### src/rtl/icache.sv
// Direct-mapped, one-word-per-frame instruction cache sitting between the fetch port
// and the memory controller. Hits are combinational; a miss fetches one word and fills.
module icache #(
  parameter int SETS   = 16,
  parameter int WORD_W = 32
) (
  input  logic              CLK,
  input  logic              nRST,
  input  logic              imemREN,
  input  logic [WORD_W-1:0] imemaddr,
  input  logic              inv,
  output logic              ihit,
  output logic [WORD_W-1:0] imemload,
  output logic              iREN,
  output logic [WORD_W-1:0] iaddr,
  input  logic              iwait,
  input  logic [WORD_W-1:0] iload,
  output logic [31:0]       hit_count,
  output logic [31:0]       miss_count
);

  localparam int IW = $clog2(SETS);
  localparam int TW = WORD_W - IW - 2;

  typedef enum logic {
    IDLE,
    FETCH
  } state_t;

  state_t state, nextState;

  logic [SETS-1:0]   frameValid;
  logic [TW-1:0]     frameTag  [SETS];
  logic [WORD_W-1:0] frameData [SETS];

  logic [WORD_W-1:0] missAddr;
  logic [31:0]       hitCount;
  logic [31:0]       missCount;

  logic [IW-1:0] reqIdx;
  logic [TW-1:0] reqTag;
  logic [IW-1:0] fillIdx;
  logic [TW-1:0] fillTag;
  logic          tagHit;
  logic          issueMiss;
  logic          fillDone;
  logic          unusedOffset;

  assign reqIdx       = imemaddr[IW+1:2];
  assign reqTag       = imemaddr[WORD_W-1:IW+2];
  assign fillIdx      = missAddr[IW+1:2];
  assign fillTag      = missAddr[WORD_W-1:IW+2];
  assign unusedOffset = ^imemaddr[1:0];

  assign tagHit = imemREN && frameValid[reqIdx] && (frameTag[reqIdx] == reqTag);

  // Next-state and outputs; an invalidate in IDLE suppresses both hit and miss.
  always_comb begin
    nextState = state;
    ihit      = 1'b0;
    imemload  = '0;
    iREN      = 1'b0;
    iaddr     = '0;
    issueMiss = 1'b0;
    fillDone  = 1'b0;
    case (state)
      IDLE: begin
        if (imemREN) begin
          imemload = frameData[reqIdx];
          if (!inv) begin
            if (tagHit) begin
              ihit = 1'b1;
            end else begin
              issueMiss = 1'b1;
              nextState = FETCH;
            end
          end
        end
      end
      FETCH: begin
        iREN  = 1'b1;
        iaddr = missAddr;
        if (!iwait) begin
          fillDone  = 1'b1;
          nextState = IDLE;
        end
      end
      default: nextState = IDLE;
    endcase
  end

  always_ff @(posedge CLK or negedge nRST) begin
    if (!nRST) begin
      state    <= IDLE;
      missAddr <= '0;
    end else begin
      state <= nextState;
      if (issueMiss) begin
        missAddr <= {imemaddr[WORD_W-1:2], 2'b00};
      end
    end
  end

  // The controller cannot cancel a read, so a fill always lands unless inv discards it.
  always_ff @(posedge CLK or negedge nRST) begin
    if (!nRST) begin
      frameValid <= '0;
      for (int i = 0; i < SETS; i++) begin
        frameTag[i]  <= '0;
        frameData[i] <= '0;
      end
    end else begin
      if (inv) begin
        frameValid <= '0;
      end else if (fillDone) begin
        frameValid[fillIdx] <= 1'b1;
        frameTag[fillIdx]   <= fillTag;
        frameData[fillIdx]  <= iload;
      end
    end
  end

  always_ff @(posedge CLK or negedge nRST) begin
    if (!nRST) begin
      hitCount  <= '0;
      missCount <= '0;
    end else begin
      if (ihit && imemREN && (hitCount != 32'hFFFF_FFFF)) begin
        hitCount <= hitCount + 32'd1;
      end
      if (issueMiss && (missCount != 32'hFFFF_FFFF)) begin
        missCount <= missCount + 32'd1;
      end
    end
  end

  assign hit_count  = hitCount;
  assign miss_count = missCount;

endmodule

### config.mk
export PLATFORM = asap7
export DESIGN_NAME = icache
export DESIGN_NICKNAME = d
export VERILOG_FILES = /design/src/rtl/icache.sv
export SDC_FILE = /design/constraint.sdc
export NUM_CORES = 1
export LEC_CHECK = 0
export ABC_AREA = 1
export BUFFER_PORTS_ARGS = -buffer_cell BUFx4_ASAP7_75t_R
export CAP_MARGIN = 40
export CORE_MARGIN = 2.5
export CORE_UTILIZATION = 68
export CORNER = BC
export DETAILED_ROUTE_END_ITERATION = 12
export GPL_ROUTABILITY_DRIVEN = 0
export HOLD_SLACK_MARGIN = 12.0
export PLACE_DENSITY = 0.88
export SYNTH_ARGS = -nofsm -noshare
export SYNTH_HDL_FRONTEND = slang
export SYNTH_SLANG_ARGS = --single-unit
### constraint.sdc
# times in ps, capacitances in fF
create_clock -name CLK -period 850 [get_ports CLK]
set_clock_uncertainty 20 [all_clocks]
set_input_delay 170 -clock CLK [delete_from_list [all_inputs] [get_ports CLK]]
set_output_delay 170 -clock CLK [all_outputs]
set_load 5 [all_outputs]
Word level (Yosys, flattened, before mapping)
Cells that the tools add are included.
Widths: inputs -> output; s select.
- flip-flop bits (word level): 1039
- input bits: 69
- output and inout port bits: 130
- logic and storage cells: 96
- add/subtract/negate cells: 2
- order comparisons: 6
- equality and inequality tests: 3
- multiplexer cells: 34
- bitwise gates (word level): 5
- reduce and logical (&&, ||, !) cells: 9
- operators by type and width (operator ; count):
    $bwmux 512 ; 1
    $bwmux 416 ; 1
    $mux 32 ; 6
    $bmux 32 s4 ; 1
    $demux 32 s4 ; 1
    $bmux 26 s4 ; 1
    $demux 26 s4 ; 1
    $mux 26 ; 3
    $add 32x1->32 const B ; 2
    $ne 32x32->1 const B ; 2
    $mux 16 ; 2
    $eq 26x26->1 ; 1
    $or 16x16->16 ; 1
    $mux 1 ; 14
    $ge 5x5->1 const B ; 2
    $lt 4x5->1 const B ; 2
    $not 4->5 ; 2
    $logic_and 1x1->1 ; 7
    $lt 5x1->1 const B ; 1
    $bmux 1 s4 ; 1
    $demux 1 s4 ; 1
    $ge 4x1->1 const B ; 1
    $not 1->1 ; 2
    $pmux 1 s2 ; 1
    other kinds (2) ; 2

Longest topological paths before layout
Gate-level depths: netlist of the first run.
- depth after elaboration: 12
- gate-level depth with buffers: 19

Worst setup path before layout of the first run
No wires, ideal clock.
- path kind: input -> output
- start point: input port imemaddr[3]
- end point: output port imemload[23]
- data arrival time: 381.0 ps
- required time: 660.0 ps
- path slack: 279.0 ps
- stages on the path: 11
- path buffers: 5
- path through: BUFx3 > INVx3 > BUFx2 > BUFx4f > BUFx2 > BUFx2 > AO21x1 > AO21x1 > AND2x2 > AO221x1 > AOI21x1
- longest elaborated chain between the ends: 6
- RTL lines (element ; line ; RTL):
    from (decl) ; 10 ; input logic [WORD_W-1:0] imemaddr,
    $not 4->5 (not written as such) ; 69 ; imemload = frameData[reqIdx];
    $bmux 32 s4 ; 69 ;
    $mux 32 (not written as such) (2 in series) ; 69 ;
    $mux 32 ; 68 ; if (imemREN) begin
    $mux 32 ; 66 ; case (state)
    to (decl) ; 13 ; output logic [WORD_W-1:0] imemload,
No other way between the ends. The select of a mux whose other input is x is not followed.

Worst setup path in the final report of the first run
- start point: input port imemaddr[2]
- end point: output port ihit
- longest elaborated chain between the ends: 10
- RTL lines (element ; line ; RTL):
    $not 4->5 (not written as such) ; 55 ; assign tagHit = imemREN && frameValid[reqIdx] && (frameTag[reqIdx] == reqTag);
    $bmux 26 s4 ; 55 ;
    $mux 26 (not written as such) (2 in series) ; 55 ;
    $eq 26x26->1 ; 55 ;
    $logic_and 1x1->1 * ; 55 ;
    $mux 1 * ; 71 ; if (tagHit) begin
    $mux 1 * ; 70 ; if (!inv) begin
    $mux 1 * ; 68 ;
    $mux 1 * ; 66 ;
    to (decl) ; 12 ; output logic ihit,
Every way passes the cells marked *; elsewhere a longest branch is shown, timed or not. The select of a mux whose other input is x is not followed.

==> key figures, run 1 <==
Floorplan
  • Row cnt: between 100 and 150
  • Die X: 40.0 microns
  • Core Area: roughly 0.0012 sq mm
  • Starting Density: about two thirds
  • Die Area: 0.00160 sq mm
  • Num ports: approximately 200
  • Die height: 40.0 microns

Clocking
  • CTS buffer count: 53
  • # H-tree levels: 2
  • Clock Latency Late Sink: roughly 87 ps
  • Root Buffer: BUFx8
  • Hold_buf cts: 0
  • CTS max path bufs: 3
  • Cts repair resizes: 0
  • CTS tree: done
  • Setup Fix Bufs, Post-CTS: 0
  • CTS Sinks: around 1,000
  • Clk slew on worst S/H paths: roughly 13 ps

Place
  • Placed Area: slightly below 900 sq um
  • DP HPWL: 11.2 mm
  • Place WS: between 100 and 150 ps
  • Port-buffer cells: 194
  • Inst Count DP: a little over 7,000

Synth
  • Post-synth ARST share: between 90% and 100%
  • Mapped Cells: 6,006
  • Synth area leaders: DFFASRHQNx1, AO21x1, NOR2x1, AOI21x1, OAI21x1
  • Top_reg_cell synth: DFFASRHQNx1
  • Avg Inst Size Synth: about 0.14 sq um
  • Post-synthesis register bit count: between 1,000 and 1,500
  • Sequential fraction of the synthesis area: 47.2%
  • Yosys top cell area share: a little under half
  • Yosys top cell by area: DFFASRHQNx1
  • Number of synthesis warnings: 1
  • Synth Cell Area: roughly 830 sq um
  • Yosys cell types: 31

Setup path
  • CP Capture Type: output pin
  • CP Data Arrival Time: between 500 and 600 ps
  • FF-to-FF Start: state
  • Critical Path Start: imemaddr[2]
  • Setup CP Type: in2out
  • Peak fanout along the critical path: 123
  • Crit path to: ihit
  • Worst Reg-to-Reg Cells: 6
  • Required time of the worst setup path: between 600 and 700 ps
  • R2R setup slack: around 400 ps
  • CP Launch Type: input pin
  • Reg-to-Reg End: frameTag[219]

Layout
  • Most frequent cells in the layout: AO21x1, NOR2x1, DFFASRHQNx1, TIEHIx1, AOI21x1
  • Antenna Cells: 0
  • Final #Nets: 6,945
  • Share of cells above drive strength 1: under 10%
  • Layout Cells excl Fill: 7,240
  • Area growth, synth to finish: 9.00%
  • Commonest non-fill, non-tap cell in the layout: AO21x1
  • Post-layout util: roughly three quarters
  • Post-route cell area: around 910 sq um

STA
  • Slew Limit Headroom: -20.9%
  • RSZ-0062 raised after global routing: no
  • Fin Hold WS: 21.3 ps
  • Setup violators final: 0
  • Worst Tran Pin Value: about 390 ps
  • Fmax: between 1000 and 1500 MHz
  • Final hold viol count: 0
  • Post-route clock period utilization: a little over 90%
  • Max-slew violations: about 60
  • Post-route minimum period: approximately 780 ps
  • Total negative slack: 0 ps
  • Fin worst setup slack: around 70 ps

Job
  • MaxCap Viol Count: 0

Routing
  • DR vias/cell: about 8
  • Via count: 58,000
  • Drt first-iter violations: about 1,600
  • # DRC: 0
  • First-pass DRT Iterations: 4
  • Post-route antenna net violation count: 0
  • WL per Instance: 2.58 microns
  • Drt total wl: ~19 mm

Pwr
  • Worst VDD drop: roughly 3.4 mV
  • Lkg Pwr: 441 nW
  • Final total power: approximately 6.7 mW
  • Cell Pwr Density: about 7300 mW/mm^2

GRT
  • Gr ovfl total: 0
  • First-pass GRT wire length: roughly 29 mm
  • Largest net degree at the start of global routing: 158
  • Total track usage: between 10% and 20%
  • Vias in the first global route: 51,800

Run status
  • Status: complete, but fails checks
  • Failing checks: slew limit

Hold path
  • Hold crit path type: reg2reg
## critical path, cell delays in order
cell	delay, ps
BUFx12	25
BUFx6f	77
AOI21x1	21
OAI21x1	14
AOI21x1	11
NAND2x1	10
NAND2x1	14
XOR2x2	31
NOR2x1	10
AND3x1	14
NAND3x1	15
NOR3x1	14
BUFx4	26
## sequential cells by signal, indices dropped and copies added (netlist names)
register / cells
frameData: 512
frameTag: 416
hit_count: 32
miss_count: 32
missAddr: 30
frameValid: 16
state: 1
## how the worst min path moves through the flow
stage,from,to,depth (start not counted)
detailed placement,missAddr[8],missAddr[8],1
floorplan,missAddr[23],missAddr[23],1
CTS,missAddr[8],missAddr[8],1
global route,missAddr[8],missAddr[8],1
global placement,missAddr[14],missAddr[14],1
finish,missAddr[8],missAddr[8],1
## Yosys cell counts (3+ instances only)
cell type    instances
INVx1              341
OR2x2               15
OA21x2              18
NOR2x1            1158
AND4x1              18
AO21x1            1624
BUFx4                3
NAND2x1            296
BUFx2              442
NOR3x1              11
OA211x2              3
BUFx6f               4
BUFx5                3
AND2x2             131
XOR2x2              37
NAND3x1             22
AOI21x1            380
OAI21x1            319
BUFx3               50
DFFASRHQNx1       1039
AO221x1             12
AND3x1              55
BUFx4f              13
## kinds of logic after synthesis
kind of cell	Yosys count	share of synthesized area, %
compound gates	2360	27.3
simple gates	1707	18.2
flops	1039	47.2
buf+inv	859	6.52
xor+xnor	39	0.749
other cells	2	0.0105
## area by class of cell
| type | count | area [sq um] |
|---|---|---|
| multi-input combinational | 4106 | 388 |
| timing repair buffer | 291 | 34.0 |
| sequential | 1039 | 394 |
| clock buffer | 82 | 21.3 |
| fill | 5883 | 309 |
| clock inverter | 14 | 2.26 |
| tap | 323 | 9.42 |
| tie | 1041 | 45.5 |
| inverter | 344 | 15.3 |
## where the power goes
| part | switching, mW | leakage, nW | internal [mW] |
|---|---|---|---|
| clock network | 0.658 | 22.2 | 0.721 |
| registers | 0.523 | 130 | 2.74 |
| logic | 0.952 | 289 | 1.07 |
## layer usage
layer / track usage, % / vias up / wire length, microns
M7: 0 / - / 0
M6: 0 / 0 / 1
M5: 2.15 / 3 / 446
M4: 2.44 / 353 / 2960
M3: 30.0 / 5271 / 9780
M2: 31.9 / 32000 / 5500
M1: - / 20400 / -
Power figures use the tool's default switching activity.
==> run 2: changes to the inputs <==
- CORE_UTILIZATION: 68 -> 67
- PLACE_DENSITY: 0.88 -> 0.87
==> run 2 against run 1 <==
The flow still finishes with violations (slew limit). Worst hold slack better by 0.29 ps. Count of clock-buffer cells in the layout down 3. Critical path depth unchanged. Register-to-register slack about the same. Global-route usage down 0.34 points. Sequential share of layout area down 0.098 points. Clock power about the same.
==> key figures, run 2 (same netlist as run 1, synthesis figures left out) <==
Routing
  • Drt total wl: 18.4 mm (was 18.7 mm)
  • Post-route antenna net violation count: 0 (unchanged)
  • Routed M2 length: 5.49 mm (was 5.50 mm)
  • WL per Instance: 2.54 microns (was 2.58 microns)
  • # DRC: 0 (unchanged)
  • DR vias/cell: 7.88 (was 8.02)
  • First-pass DRT Iterations: 6 (was 4)
  • Via count: 57,100 (was 58,000)
  • Drt first-iter violations: 1,660 (was 1,609)
  • M3 WL: 9.57 mm (was 9.78 mm)
  • M4 WL: 2.93 mm (was 2.96 mm)

STA
  • Slew Limit Headroom: -13.4% (was -20.9%)
  • Post-route clock period utilization: 89.0% (was 91.9%)
  • Final hold viol count: 0 (unchanged)
  • Worst Tran Pin Value: 363 ps (was 387 ps)
  • Fmax: 1320 MHz (was 1280 MHz)
  • RSZ-0062 raised after global routing: no (unchanged)
  • Max-slew violations: 71 (was 61)
  • Setup violators final: 0 (unchanged)
  • Total negative slack: 0 ps (unchanged)
  • Fin worst setup slack: 93.5 ps (was 68.9 ps)
  • Post-route minimum period: 756 ps (was 781 ps)

Clocking
  • Clk slew on worst S/H paths: 14 ps (was 13 ps)
  • Root Buffer: BUFx8 (unchanged)
  • # H-tree levels: 2 (unchanged)
  • Clock Latency Late Sink: 85 ps (was 87 ps)
  • Cts repair resizes: 0 (unchanged)
  • Hold_buf cts: 0 (unchanged)
  • CTS Sinks: 1,039 (unchanged)
  • CTS tree: done (unchanged)
  • CTS max path bufs: 3 (unchanged)
  • CTS buffer count: 53 (unchanged)
  • Setup Fix Bufs, Post-CTS: 0 (unchanged)

Pwr
  • Lkg Pwr: 445 nW (was 441 nW)
  • Sw Share: 32.0% (about the same)
  • Gate power share: 30.4% (was 30.3%)
  • Reg power frac: 49.2% (was 49.0%)
  • Int Power: 4.51 mW (was 4.53 mW)
  • Sw power: 2.13 mW (about the same)
  • Clock Power Share: 20.4% (was 20.7%)
  • Worst VDD drop: 3.05 mV (was 3.38 mV)
  • Cell Pwr Density: 7280 mW/mm^2 (was 7320 mW/mm^2)

Floorplan
  • Die height: 40.3 microns (was 40.0 microns)
  • Starting Density: 68.1% (was 68.5%)
  • Die X: 40.3 microns (was 40.0 microns)
  • Num ports: 199 (unchanged)
  • Die Area: 0.00162 sq mm (was 0.00160 sq mm)
  • Row cnt: 129 (unchanged)
  • Core Area: 0.00123 sq mm (was 0.00122 sq mm)

Setup path
  • Setup CP Type: in2out (unchanged)
  • Required time of the worst setup path: 660 ps (about the same)
  • CP Data Arrival Time: 566 ps (was 591 ps)
  • Peak fanout along the critical path: 120 (was 123)
  • Worst Reg-to-Reg Cells: 15 (was 6)
  • CP Capture Type: output pin (unchanged)
  • CP Launch Type: input pin (unchanged)

Layout
  • Largest Register: frameData (unchanged)
  • Final #Nets: 6,955 (was 6,945)
  • Antenna Cells: 0 (unchanged)
  • Commonest non-fill, non-tap cell in the layout: AO21x1 (unchanged)
  • Reg area: 394 sq um (unchanged)
  • Share of cells above drive strength 1: 9.03% (was 8.88%)
  • Area growth, synth to finish: 9.25% (was 9.00%)
  • Max FFs per register: 512 (unchanged)
  • Biggest regs: frameData (512), frameTag (416) (unchanged)
  • FILL cells: 5,950 (was 5,883)
  • Most frequent cells in the layout: AO21x1, NOR2x1, DFFASRHQNx1, TIEHIx1, AOI21x1 (unchanged)
  • Area of the multi-input gates: 388 sq um (unchanged)

GRT
  • Total track usage: 13.3% (was 13.7%)
  • Largest net degree at the start of global routing: 152 (was 158)
  • First-pass GRT wire length: 28.4 mm (was 28.9 mm)
  • Vias in the first global route: 51,600 (was 51,800)
  • Gr ovfl total: 0 (unchanged)

Place
  • Port-buffer cells: 194 (unchanged)
  • Place WS: 125 ps (was 124 ps)
  • DP HPWL: 11.1 mm (was 11.2 mm)

Run status
  • Status: complete, but fails checks (unchanged)
  • Failing checks: slew limit (unchanged)

Hold path
  • Hold Path Cell Cnt: 1 (unchanged)
  • Hold crit path type: reg2reg (unchanged)

Job
  • MaxCap Viol Count: 0 (unchanged)
-- run 2: layer usage --
metal | share of wire (%) | global-route usage, %
M6 | 0.027 | 0
M3 | 52 | 28.9
M5 | 2.3 | 1.89
M4 | 16 | 2.41
M7 | 0 | 0
M2 | 30 | 31.8
-- run 2: cell type report --
class,count,area share [%]
clock inverters,19,0.211
well taps,323,1.03
clock buffers,79,2.27
tie cells,1041,4.99
flip-flops and latches,1039,43.2
inverters,344,1.68
repair buffers,301,4.06
multi-input cells,4106,42.6
-- run 2: path summary, 6_finish.rpt --
kind,from,endpoint,slack (ps)
max,imemaddr[3],ihit,94
min,missAddr[24],missAddr[24],22
max reg2reg,hit_count[1],hit_count[24],403
min reg2reg,missAddr[24],missAddr[24],22
max in group asynchronous,nRST,frameTag[212],463
min in group asynchronous,nRST,frameData[133],65
-- run 2: critical path, cell delays in order --
cell,delay (ps)
BUFx6f,23
INVx8,53
BUFx6f,53
AOI21x1,23
OAI21x1,12
NAND2x1,14
NAND2x1,14
NAND3x1,25
AND4x1,24
AND4x1,24
NAND2x1,9
NOR3x1,14
BUFx4,26
-- run 2: power by group through the flow --
stage	Combinational, mW	Clock [mW]	Sequential (mW)
finish	2.02	1.36	3.26
global route	2.11	1.40	3.29
CTS	2.00	1.35	3.26
detailed placement	1.98	0	3.30
global placement	1.95	0	3.28
floorplan	1.78	0	3.24
-- run 2: metrics by stage --
stage | utilization [%] | cells | instance area [sq um] | hold slack (ps) | total power, mW
floorplan | - | 7045 | 880 | 19.6 | 5.02
global placement | 71.9 | 7129 | 881 | 20.7 | 5.23
detailed placement | 72.2 | 7143 | 886 | 21.2 | 5.28
CTS | 74.1 | 7241 | 908 | 21.4 | 6.61
global route | 74.4 | 7252 | 912 | 23.0 | 6.80
finish | 74.4 | 7252 | 912 | 21.6 | 6.64
==> run 3: changes to the inputs <==
- ABC_AREA: 1 -> unset
- CORE_UTILIZATION: 67 -> 63
- PLACE_DENSITY: 0.87 -> 0.83
- clock period: 850 -> 826 ps (I/O delays scaled with it)
==> run 3 against run 2 <==
The flow finishes with violations (slew limit, setup timing). Sequential cell count did not move. First-iteration DRC count up 25%. Global-route usage up 0.63 points. Critical path type unchanged. Largest power group unchanged.
==> key figures, run 3 <==
Job
  • MaxCap Viol Count: 0 (unchanged)

Pwr
  • Worst VDD drop: 2.82 mV (was 3.05 mV)
  • Cell Pwr Density: 6640 mW/mm^2 (was 7280 mW/mm^2)
  • Lkg Pwr: 478 nW (was 445 nW)

Routing
  • Via count: 58,000 (was 57,100)
  • Post-route antenna net violation count: 0 (unchanged)
  • DR vias/cell: 8.51 (was 7.88)
  • Drt total wl: 20.0 mm (was 18.4 mm)
  • WL per Instance: 2.93 microns (was 2.54 microns)
  • # DRC: 0 (unchanged)
  • Drt first-iter violations: 2,075 (was 1,660)
  • First-pass DRT Iterations: 4 (was 6)

STA
  • Worst Tran Pin Value: 456 ps (was 363 ps)
  • Max-slew violations: 197 (was 71)
  • Fin worst setup slack: -27.6 ps (was 93.5 ps)
  • Post-route minimum period: between 800 and 900 ps
  • Final hold viol count: 0 (unchanged)
  • RSZ-0062 raised after global routing: no (unchanged)
  • Post-route clock period utilization: 103%
  • Total negative slack: -27.6 ps (was 0 ps)
  • Slew Limit Headroom: -42.5% (was -13.4%)
  • Fmax: between 1000 and 1500 MHz
  • Setup violators final: 1 (was 0)

Setup path
  • Top Family by Delay on Critical Path: compound AO/OA/AOI/OAI gates (was buffers and inverters)
  • CP Cell Sequence: BUFx4f -> BUFx12f -> BUFx16f -> OA211x2 -> OR3x1 -> OA21x2 -> AO21x1 -> XNOR2x2 -> AND4x1 -> AND5x1 -> BUFx4 (was BUFx6f -> INVx8 -> BUFx6f -> AOI21x1 -> OAI21x1 -> NAND2x1 -> NAND2x1 -> NAND3x1 -> AND4x1 -> AND4x1 -> NAND2x1 -> NOR3x1 -> BUFx4)
  • Setup CP Type: in2out (unchanged)
  • R2R setup slack: 341 ps (was 403 ps)
  • Required time of the worst setup path: 641 ps (was 660 ps)
  • Buf+Inv Stages, Crit Path: 4 (unchanged)
  • Peak fanout along the critical path: 110 (was 120)
  • CP Data Arrival Time: 668 ps (was 566 ps)
  • CP Capture Type: output pin (unchanged)
  • CP Launch Type: input pin (unchanged)
  • Worst path max stage delay: 105 ps (was 53 ps)
  • Slowest CP cell: OA211x2 (was BUFx6f)

Synth
  • Avg Inst Size Synth: 0.143 sq um (was 0.139 sq um)
  • Post-synth ARST share: 100% (unchanged)
  • Post-synthesis compound-gate area fraction: 21.6% (was 27.3%)
  • Number of synthesis warnings: 1 (unchanged)
  • Largest family of logic cells by synthesized area: compound AO/OA/AOI/OAI gates (unchanged)
  • Yosys top cell by area: DFFASRHQNx1 (unchanged)
  • Top_reg_cell synth: DFFASRHQNx1 (unchanged)
  • Yosys cell types: 44 (was 31)
  • Mapped Cells: 5,601 (was 6,006)
  • Synth Cell Area: 802 sq um (was 835 sq um)
  • Cell with the most instances after synthesis: DFFASRHQNx1 (was AO21x1)
  • Sequential fraction of the synthesis area: 49.1% (was 47.2%)
  • Top cells by count, synth: DFFASRHQNx1, AO21x1, AND3x1 (was AO21x1, NOR2x1, DFFASRHQNx1)
  • XOR/XNOR share of the synthesized area: 1.34% (was 0.749%)
  • Simple-gate share of the synthesized area: 20.4% (was 18.2%)
  • Post-synthesis adder-cell area fraction: 0% (unchanged)
  • Yosys top cell area share: 49.1% (was 47.2%)
  • Synth area leaders: DFFASRHQNx1, AO21x1, AND3x1, NAND2x1, OA211x2 (was DFFASRHQNx1, AO21x1, NOR2x1, AOI21x1, OAI21x1)
  • Post-synthesis register bit count: 1,039 (unchanged)

Layout
  • FILL cells: 6,191 (was 5,950)
  • Share of cells above drive strength 1: 18.3% (was 9.03%)
  • Largest Register: frameData (unchanged)
  • Max FFs per register: 512 (unchanged)
  • Biggest regs: frameData (512), frameTag (416) (unchanged)
  • Area growth, synth to finish: 9.03% (was 9.25%)
  • Antenna Cells: 0 (unchanged)
  • Final #Nets: 6,512 (was 6,955)
  • Most frequent cells in the layout: DFFASRHQNx1, TIEHIx1, AO21x1 (was AO21x1, NOR2x1, DFFASRHQNx1, TIEHIx1, AOI21x1)

Place
  • Port-buffer cells: 194 (unchanged)
  • Place WS: 46.6 ps (was 125 ps)
  • DP HPWL: 11.9 mm (was 11.1 mm)

GRT
  • Gr ovfl total: 0 (unchanged)
  • First-pass GRT wire length: 29.6 mm (was 28.4 mm)
  • Largest net degree at the start of global routing: 141 (was 152)
  • Total track usage: 14.0% (was 13.3%)
  • Vias in the first global route: 49,700 (was 51,600)

Run status
  • Failing checks: slew limit, setup timing (was slew limit)
  • Status: complete, but fails checks (unchanged)

Floorplan
  • Core Area: 0.00126 sq mm (was 0.00123 sq mm)
  • Die Area: 0.00166 sq mm (was 0.00162 sq mm)
  • Starting Density: 63.6% (was 68.1%)
  • Die height: 40.7 microns (was 40.3 microns)
  • Num ports: 199 (unchanged)
  • Die X: 40.7 microns (was 40.3 microns)
  • Row cnt: 131 (was 129)

Clocking
  • Hold_buf cts: 0 (unchanged)
  • # H-tree levels: 2 (unchanged)
  • CTS buffer count: 53 (unchanged)
  • CTS Sinks: 1,039 (unchanged)
  • Clock Latency Late Sink: 85 ps (about the same)
  • CTS max path bufs: 3 (unchanged)
  • Clk slew on worst S/H paths: 15 ps (was 14 ps)
  • CTS tree: done (unchanged)
  • Root Buffer: BUFx8 (unchanged)

Hold path
  • Hold crit path type: reg2reg (unchanged)
[run 3: what timing repair did]
action / in CTS / in global routing
setup buffers: 0 / 0
setup endpoints to repair: 0 / 1
resized for setup: 0 / 3
[run 3: per-layer routing]
layer  global-route usage [%]  share of wire (%)  routed length, microns
M4                       3.46                 18                    3600
M7                          0             0.0050                       1
M2                       33.1                 29                    5730
M6                          0              0.015                       3
M5                       2.07                2.3                     468
M3                       29.6                 51                   10200
[run 3: path summary, 6_finish.rpt]
path,startpoint,end,depth (start not counted)
worst max-delay path,imemaddr[3],ihit,11
worst min register to register,frameTag[172],frameTag[172],1
min in group asynchronous,nRST,frameData[51],1
worst max register to register,state,frameData[71],8
worst min-delay path,frameTag[172],frameTag[172],1
max in group asynchronous,nRST,frameTag[100],3
[run 3: power by group]
part	internal, mW	switching, mW	total [mW]
Sequential	2.44	0.407	2.85
Clock	0.703	0.675	1.38
Combinational	0.805	0.768	1.57
Total	3.95	1.85	5.80
[run 3: area by class of cell]
class	instances	area, sq um	share of cell area (%)
Tap cell	328	9.56	1.09
Timing Repair Buffer	296	35.7	4.08
Clock buffer	80	20.4	2.34
Multi-Input combinational cell	3566	348	39.8
Clock inverter	15	1.59	0.182
Inverter	446	19.6	2.24
Tie cell	1041	45.5	5.21
Sequential cell	1039	394	45.0
[run 3: kinds of logic after synthesis]
family                 Yosys count
XOR/XNOR                        67
AND/OR/NAND/NOR               1853
AO/OA/AOI/OAI                 1646
flip-flops                    1039
buffers and inverters          994
other                            2
[run 3: stage by stage]
step	hold WS [ps]	total power [mW]	utilization, %	instances	area, sq um
2_1_floorplan	16.9	4.18	-	6640	848
3_3_place_gp	18.3	4.39	67.1	6694	846
5_1_grt	19.7	5.93	69.4	6811	875
4_1_cts	19.2	5.77	69.2	6804	872
3_5_place_dp	18.8	4.43	67.5	6709	850
6_report	18.9	5.80	69.4	6811	875
